File: src/rtl/sonar_bus_pkg.sv
// Shared definitions for the sonar register bus: register map bounds, data width
// and the initiator state encoding.
package sonar_bus_pkg;

    localparam int BUS_WIDTH = 16;

    // Register map spans CONTROL (first) through FB1 (last).
    localparam logic [3:0] CONTROL_ADDR = 4'd0;
    localparam logic [3:0] FB1_ADDR     = 4'd12;
    localparam int         NUM_REGS     = 13;

    typedef enum logic [1:0] {
        IDLE = 2'd0,
        REQ  = 2'd1,
        RSP  = 2'd2
    } bus_state_e;

endpackage

File: src/rtl/bus_timeout_cnt.sv
// Access watchdog: counts cycles spent waiting for ack and flags the last allowed one.
module bus_timeout_cnt #(
    parameter int TIMEOUT = 15
) (
    input  logic clk,
    input  logic rst,
    input  logic clr,
    input  logic en,
    output logic expire
);

    logic [7:0] cnt;

    always_ff @(posedge clk or posedge rst) begin
        if (rst)
            cnt <= '0;
        else if (clr)
            cnt <= '0;
        else if (en)
            cnt <= cnt + 8'd1;
    end

    assign expire = (cnt == 8'(TIMEOUT - 1));

endmodule

File: src/rtl/sonar_bus_master.sv
// Initiator for the sonar register bus: one read/write access per command, one
// response per command, with select checking and an ack timeout.
module sonar_bus_master #(
    parameter int N_SLAVES  = 4,
    parameter int SEL_W     = 2,
    parameter int BUS_WIDTH = sonar_bus_pkg::BUS_WIDTH,
    parameter int TIMEOUT   = 15
) (
    input  logic                 wb_clk_i,
    input  logic                 wb_rst_i,
    input  logic                 cmd_valid_i,
    output logic                 cmd_ready_o,
    input  logic                 cmd_we_i,
    input  logic [SEL_W-1:0]     cmd_sel_i,
    input  logic [3:0]           cmd_adr_i,
    input  logic [BUS_WIDTH-1:0] cmd_dat_i,
    output logic                 rsp_valid_o,
    input  logic                 rsp_ready_i,
    output logic [BUS_WIDTH-1:0] rsp_dat_o,
    output logic                 rsp_err_o,
    output logic [N_SLAVES-1:0]  m_valid_o,
    output logic [3:0]           m_adr_o,
    output logic [BUS_WIDTH-1:0] m_dat_o,
    output logic                 m_strb_o,
    input  logic                 m_ack_i,
    input  logic [BUS_WIDTH-1:0] m_dat_i,
    output logic                 busy_o
);

    import sonar_bus_pkg::*;

    bus_state_e          state;
    logic [N_SLAVES-1:0] sel_onehot;
    logic                accept;
    logic                expire;

    // An out-of-range select decodes to all zeros, which doubles as the error test.
    always_comb begin
        sel_onehot = '0;
        for (int i = 0; i < N_SLAVES; i++)
            sel_onehot[i] = (int'(cmd_sel_i) == i);
    end

    assign cmd_ready_o = (state == IDLE) & ~wb_rst_i;
    assign accept      = cmd_valid_i & cmd_ready_o;

    bus_timeout_cnt #(
        .TIMEOUT (TIMEOUT)
    ) u_timeout (
        .clk    (wb_clk_i),
        .rst    (wb_rst_i),
        .clr    (accept),
        .en     (state == REQ),
        .expire (expire)
    );

    always_ff @(posedge wb_clk_i or posedge wb_rst_i) begin
        if (wb_rst_i) begin
            state       <= IDLE;
            m_valid_o   <= '0;
            m_adr_o     <= '0;
            m_dat_o     <= '0;
            m_strb_o    <= 1'b0;
            rsp_valid_o <= 1'b0;
            rsp_dat_o   <= '0;
            rsp_err_o   <= 1'b0;
            busy_o      <= 1'b0;
        end else begin
            case (state)
                IDLE: begin
                    if (cmd_valid_i) begin
                        busy_o <= 1'b1;
                        if (|sel_onehot) begin
                            state     <= REQ;
                            m_valid_o <= sel_onehot;
                            m_adr_o   <= cmd_adr_i;
                            m_dat_o   <= cmd_dat_i;
                            m_strb_o  <= cmd_we_i;
                        end else begin
                            state       <= RSP;
                            rsp_valid_o <= 1'b1;
                            rsp_err_o   <= 1'b1;
                            rsp_dat_o   <= '0;
                        end
                    end
                end
                REQ: begin
                    // Ack is checked first so a late ack on the expiry edge still succeeds.
                    if (m_ack_i) begin
                        state       <= RSP;
                        rsp_valid_o <= 1'b1;
                        rsp_err_o   <= 1'b0;
                        rsp_dat_o   <= m_dat_i;
                        m_valid_o   <= '0;
                        m_strb_o    <= 1'b0;
                    end else if (expire) begin
                        state       <= RSP;
                        rsp_valid_o <= 1'b1;
                        rsp_err_o   <= 1'b1;
                        rsp_dat_o   <= '0;
                        m_valid_o   <= '0;
                        m_strb_o    <= 1'b0;
                    end
                end
                RSP: begin
                    if (rsp_ready_i) begin
                        state       <= IDLE;
                        rsp_valid_o <= 1'b0;
                        busy_o      <= 1'b0;
                    end
                end
                default: begin
                    state  <= IDLE;
                    busy_o <= 1'b0;
                end
            endcase
        end
    end

endmodule

File: config.mk
export PLATFORM = ihp-sg13g2
export DESIGN_NAME = sonar_bus_master
export DESIGN_NICKNAME = d
export VERILOG_FILES = /design/src/rtl/sonar_bus_pkg.sv /design/src/rtl/bus_timeout_cnt.sv /design/src/rtl/sonar_bus_master.sv
export SDC_FILE = /design/constraint.sdc
export NUM_CORES = 1
export LEC_CHECK = 0
export ABC_AREA = 1
export ABC_CLOCK_PERIOD_IN_PS = 3160
export BUFFER_PORTS_ARGS = -buffer_cell sg13g2_buf_4
export CAP_MARGIN = 40
export CORE_MARGIN = 17
export CORE_UTILIZATION = 50
export DETAILED_ROUTE_END_ITERATION = 10
export PLACE_DENSITY = 0.8
export SLEW_MARGIN = 20
export SYNTH_ARGS = -nofsm -noshare
export SYNTH_HDL_FRONTEND = slang
export SYNTH_SLANG_ARGS = --single-unit
File: constraint.sdc
create_clock -name wb_clk_i -period 3.16 [get_ports wb_clk_i]
set_clock_uncertainty 0.05 [all_clocks]
set_input_delay 0.474 -clock wb_clk_i [delete_from_list [all_inputs] [get_ports wb_clk_i]]
set_output_delay 0.474 -clock wb_clk_i [all_outputs]
set_load 0.02 [all_outputs]
==> summary.md, run 1 <==
| Metric | Value |
|---|---|
| Metal2 usage | 19.6% |
| CP Capture Type | flip-flop |
| Clk sinks | 54 |
| FMAX | 0.693 GHz |
| Metal4 Track Usage GR | 0% |
| Min Tclk post-route | 1440 ps |
| Worst Path Arrival | about 1500 ps |
| Starting Density | 53.0% |
| Routed len/inst | 24.0 um |
| Leading cell type in the layout, fill and taps excluded | buf_4 |
| Total iterations of the first detailed-routing run | 4 |
| Max cap viols | 0 |
| Metal3 WL | 3.16 mm |
| Setup ws final | 1720 ps |
| CTS tree | done |
| # diodes | 0 |
| Avg Cell Area, Syn | 19.3 um2 |
| GP Congestion | 0.542 |
| Area growth, synth to finish | 34.0% |
| Synthesis-stage register bit count | 54 |
| Hold Crit Class | reg -> reg |
| Lkg Pwr | approximately 190 nW |
| Hold_buf cts | 0 |
| First-pass GRT wire length | 12.4 mm |
| Pin count of the biggest net entering global routing | 9 |
| Slew HR | 91.4% |
| Number of buffers created by CTS | 9 |
| Largest area contributor in the netlist | dfrbpq_1 |
| Syn Inst Count | 218 |
| Final Net Count | roughly 370 |
| Placed cell count | 317 |
| Share of layout cells above drive strength 1 | between 30% and 40% |
| Dominant cells by area after synthesis | dfrbpq_1 (63%), mux2_1 (8.6%), nand2_1 (6.9%) |
| Cts repair resizes | 0 |
| Dpl hpwl | 6.75 mm |
| Final Hold Viols | 0 |
| Distinct cells, synth | 16 |
| Antenna violations before repair | 0 |
| Pwr dens | between 400 and 500 nW/um2 |
| YS warnings | 1 |
| Post-route Metal2 wirelength | roughly 4.5 mm |
| Worst path required time | 3220 ps |
| Crit Path Class | reg -> reg |
| Num rows | 23 |
| DP Worst Slack | 1510 ps |
| Vias in the first global route | 1924 |
| Fin crit share | 45.7% |
| All-layer global routing usage | 7.16% |
| Root Buffer | buf_4 |
| Syn Std Cell Area | 4210 um2 |
| IO buf count | just under 90 |
| RSZ-0062 raised after global routing | false |
| Slew Viols, Final | 0 |
| Horiz. Die Dim | 126 um |
| # DRC | 0 |
| Tap Cells | 0 |
| Max-fanout violation count | 0 |
| Core area | just under 8000 um2 |
| Final WL | 7.87 mm |
| Post-synth net total | 262 |
| Htree depth | 3 |
| Drt first-iter violations | 67 |
| Post-CTS Setup Inserts | 0 |
| Fin cells | 328 |
| Status | completed |
| Critical path startpoint category | flip-flop |
| Top-level I/O count | slightly below 90 |
| Most frequent cells in the layout | buf_4 (97), dfrbpq_1 (54), nand2_1 (40) |
| Final setup viols | 0 |
| WL Metal4 | about 190 um |
| Total negative slack | 0 ps |
| GR Util Metal3 | 10.2% |
| Seq/Total Area, Yosys | 62.9% |
| CTS Buffer Depth | 2 |
| DIE AREA | 15800 um2 |
| Clock latency at the later pin of the worst-skew pair | between 200 and 250 ps |
| Die height | 126 um |
| Vias | 1689 |
| Reg clk slew, reported paths | 50 ps |
| CP Max Fanout | 8 |
| Overflow after GRT | 0 |
| Post-route antenna net violation count | 0 |
| Gr busiest metal | Metal2 |
| Tightest Pin Transition | roughly 220 ps |
| R2r setup slk | 1720 ps |
| Yosys top cell area share | a little over three fifths |
| Peak VDD IR | 4.62 mV |
| Number of vias per cell | 5.15 |
through the flow:
step	cell area, um2	utilization [%]	hold WS, ps	power, mW
after floorplan	4210	-	214	1.91
after global placement	5490	69.3	227	2.29
after detailed placement	5490	69.3	235	2.32
after CTS	5630	71.1	247	2.55
after global routing	5630	71.1	267	2.66
final	5630	71.1	242	2.53
critical path, cell delays in order, from the launching register on:
cell	delay, ps
dfrbpq_1	250
nor2_1	90
nand2_2	50
buf_1	180
buf_1	240
buf_1	260
mux2_1	210
path summary, 6_finish.rpt:
path / start / endpoint / cells after the start
max: state[1] / m_dat_o[15] / 6
min: rsp_valid_o / rsp_valid_o / 2
max reg2reg: state[1] / m_dat_o[15] / 6
min reg2reg: rsp_valid_o / rsp_valid_o / 2
max in group asynchronous: wb_rst_i / rsp_dat_o[1] / 5
min in group asynchronous: wb_rst_i / m_valid_o[3] / 2
power breakdown:
part	switching [mW]	internal, mW	total [mW]
Clock	0.132	0.107	0.238
Combinational	0.418	0.433	0.851
Sequential	0.115	1.32	1.44
cells by family after synthesis:
group           share of synthesized area (%)
simple gates                             15.1
flops                                    62.9
buf+inv                                  7.12
compound gates                           6.26
mux                                      8.63
cell type report:
type | instances | area [um2]
fillers | 348 | 2300
multi-input cells | 126 | 1260
flip-flops and latches | 54 | 2650
inverters | 32 | 185
repair buffers | 105 | 1400
clock buffers | 9 | 131
clock inverters | 2 | 10.9
state kept, by name, summed over array words and instances (netlist names):
name and flops:
busy_o 1, m_adr_o 4, m_dat_o 16, m_strb_o 1
m_valid_o 4, rsp_dat_o 16, rsp_err_o 1, rsp_valid_o 1
state 2, u_timeout.cnt 8
layer usage:
layer / up-vias / part of all wire [%]
Metal2: 710 / 57
Metal4: 0 / 2.4
Metal1: 955 / -
Metal3: 24 / 40
Metal5: - / 0
synthesized netlist by cell type:
| cell | number |
|---|---|
| mux2_1 | 20 |
| nor3_1 | 6 |
| inv_4 | 2 |
| a21oi_1 | 4 |
| buf_8 | 3 |
| o21ai_1 | 25 |
| nand2_2 | 9 |
| nand3_1 | 6 |
| buf_4 | 3 |
| nor2_1 | 8 |
| dfrbpq_1 | 54 |
| nor2b_1 | 3 |
| inv_1 | 30 |
| nand2_1 | 40 |
| and2_1 | 1 |
| nor2_2 | 4 |
Power figures use the tool's default switching activity.
==> run 2: changes to the inputs <==
ABC_AREA = 0   (was 1)
ABC_CLOCK_PERIOD_IN_PS = 1310   (was 3160)
CORE_UTILIZATION = 45   (was 50)
PLACE_DENSITY = 0.76   (was 0.8)
clock period = 1.31 ns   (was 3.16 ns; I/O delays follow)
==> summary.md, run 2 <==
| Metric | Value |
|---|---|
| Worst path required time | 1370 ps |
| RSZ-0062 raised after global routing | false |
| Reg clk slew, reported paths | 50 ps |
| FF-to-FF path depth | 5 |
| YS warnings | 1 |
| Worst reg2reg endpoint | rsp_dat_o[10] |
| CP Capture Type | flip-flop |
| CTS tree | done |
| Syn Inst Count | 205 |
| Area growth, synth to finish | 34.1% |
| FMAX | 0.871 GHz |
| Placed cell count | 305 |
| Share of layout cells above drive strength 1 | 34.2% |
| Htree depth | 3 |
| Avg Cell Area, Syn | 20.5 um2 |
| Area of the multi-input gates | 1300 um2 |
| Max cap viols | 0 |
| Leading cell type in the layout, fill and taps excluded | buf_4 |
| Die height | 131 um |
| Clk sinks | 54 |
| Root Buffer | buf_4 |
| Biggest regs | m_dat_o: 16 flops, rsp_dat_o: 16 flops, u_timeout.cnt: 8 flops |
| Tightest Pin Transition | 226 ps |
| Pwr dens | ~1100 nW/um2 |
| Final setup viols | 0 |
| Vias | 1740 |
| All-layer global routing usage | under 10% |
| CP Max Fanout | 8 |
| Yosys top cell area share | approximately 63% |
| Max-fanout violation count | 0 |
| Antenna violations before repair | 0 |
| Final WL | 7.95 mm |
| Tap Cells | 0 |
| Crit Path Class | reg -> reg |
| Overflow after GRT | 0 |
| Final Hold Viols | 0 |
| Total negative slack | 0 ps |
| Distinct cells, synth | 27 |
| Worst Path Arrival | 1210 ps |
| Min Tclk post-route | 1150 ps |
| CP delay by family, top | simple AND/OR/NAND/NOR gates |
| First-pass GRT wire length | about 13 mm |
| Total iterations of the first detailed-routing run | 4 |
| Final Net Count | 360 |
| Worst Path Buf+Inv | 1 |
| Slew Viols, Final | 0 |
| Drt first-iter violations | 81 |
| Post-route Metal2 wirelength | 4.76 mm |
| Post-route antenna net violation count | 0 |
| Hold wc startpoint | rsp_ready_i |
| Largest area contributor in the netlist | dfrbpq_1 |
| Synthesis-stage register bit count | 54 |
| Routed len/inst | 25.2 um |
| Most frequent cell after synthesis | dfrbpq_1 |
| Fin crit share | 87.7% |
| Hold Crit Class | in -> reg |
| Dominant cells by area after synthesis | dfrbpq_1 (63%), mux2_1 (8.6%), o21ai_1 (5.0%) |
| Fin cells | 316 |
| Vias in the first global route | 1832 |
| Top-level I/O count | 89 |
| IO buf count | a little under 90 |
| Top cells by count, synth | dfrbpq_1 (54), nand2_1 (24), o21ai_1 (23) |
| Worst setup path end | rsp_dat_o[10] |
| Num rows | 25 |
| Metal3 WL | 3.08 mm |
| Worst path depth | 5 |
| Slowest cell on the critical path | dfrbpq_1 |
| Peak VDD IR | 7.05 mV |
| GP Congestion | 0.536 |
| Core area | 9070 um2 |
| Top FF cell, synth | dfrbpq_1 |
| Syn Std Cell Area | 4210 um2 |
| Critical path startpoint category | flip-flop |
| # fillers | 457 |
| Worst path max stage delay | roughly 200 ps |
| Seq/Total Area, Yosys | 62.8% |
| DIE AREA | 17100 um2 |
| R2r setup slk | ~160 ps |
| Slew HR | 91.0% |
| CTS Buffer Depth | 2 |
| # DRC | 0 |
| # diodes | 0 |
| Clock latency at the later pin of the worst-skew pair | about 230 ps |
| Post-synth net total | 249 |
| WL Metal4 | 113 um |
| Starting Density | 46.4% |
| Most frequent cells in the layout | buf_4 (97), dfrbpq_1 (54), nand2_1 (24) |
| Pin count of the biggest net entering global routing | 9 |
| Horiz. Die Dim | about 130 um |
| Lkg Pwr | 258 nW |
| Setup crit start | u_timeout.cnt[5] |
| FF+latch area | 2650 um2 |
| RR Startpoint | u_timeout.cnt[5] |
| CP cell instances | or3_2 -> or4_1 -> a21oi_2 -> buf_2 -> o21ai_1 |
| Dpl hpwl | ~6.5 mm |
| Number of buffers created by CTS | 9 |
| Status | completed |
| Number of vias per cell | between 5 and 6 |
-- run 2: cell types whose count changed in the layout (fill, tap and decap cells not counted), moves of 4 or more --
cell	delta
inv_1	-9
xor2_1	+4
nand3b_1	+5
nand2_2	-9
buf_2	+6
nand2_1	-16
nor3_1	-4
-- run 2: how the worst min path moves through the flow --
| stage | endpoint | slack [ps] | depth (start not counted) |
|---|---|---|---|
| floorplan | state[1] | 230 | 1 |
| global route | state[1] | 50 | 2 |
| CTS | state[1] | 60 | 2 |
| finish | state[1] | 70 | 2 |
| detailed placement | rsp_err_o | 230 | 2 |
| global placement | rsp_err_o | 230 | 2 |
-- run 2: layout make-up --
| type | count | share of cell area (%) |
|---|---|---|
| Sequential cell | 54 | 46.8 |
| Timing Repair Buffer | 109 | 25.5 |
| Multi-Input combinational cell | 120 | 23.0 |
| Clock buffer | 9 | 2.31 |
| Inverter | 22 | 2.15 |
| Clock inverter | 2 | 0.193 |
-- run 2: timing repair --
action | 4_1_cts | 5_1_grt
setup buffers | 0 | 0
hold buffers | 0 | 0
gates resized for setup | 0 | 1
endpoints found under the setup margin | 0 | 3
-- run 2: worst register-to-register path: cells and delay by family, from the launching register on --
family | cells | stage delay (ps)
buf+inv | 1 | 180
compound gates | 2 | 230
simple gates | 2 | 370
flops | 1 | 200
-- run 2: cells by family (layout without fill, tap and decap cells) --
logic type | after synthesis | count (layout) | synth area share, %
flops | 54 | 54 | 62.8
compound gates | 32 | 32 | 7.07
simple gates | 61 | 61 | 12.8
mux | 20 | 20 | 8.62
buf+inv | 31 | 142 | 6.33
xor+xnor | 7 | 7 | 2.41
-- run 2: through the flow --
stage | instance area (um2) | hold WS (ps) | utilization (%) | worst slack, ps | power (mW)
finish | 5650 | 70.5 | 62.3 | 161 | 6.12
global route | 5650 | 51.3 | 62.3 | 60.1 | 6.43
CTS | 5650 | 62.4 | 62.2 | 94.5 | 6.19
detailed placement | 5500 | 232 | 60.7 | 118 | 5.60
global placement | 5500 | 235 | 60.7 | 145 | 5.55
floorplan | 4210 | 228 | - | 258 | 4.61
-- run 2: per-layer routing --
metal | global-route usage, % | vias to the layer above | share of wire [%]
Metal5 | 0 | - | 0
Metal4 | 0 | 0 | 1.4
Metal2 | 19.2 | 773 | 60
Metal3 | 8.85 | 25 | 39
Metal1 | - | 942 | -
-- run 2: report_power, final --
group          switching, mW  total, mW  internal [mW]
Combinational          0.976       2.08           1.10
Clock                  0.327      0.585          0.258
Sequential             0.260       3.46           3.20
Total                   1.56       6.12           4.55
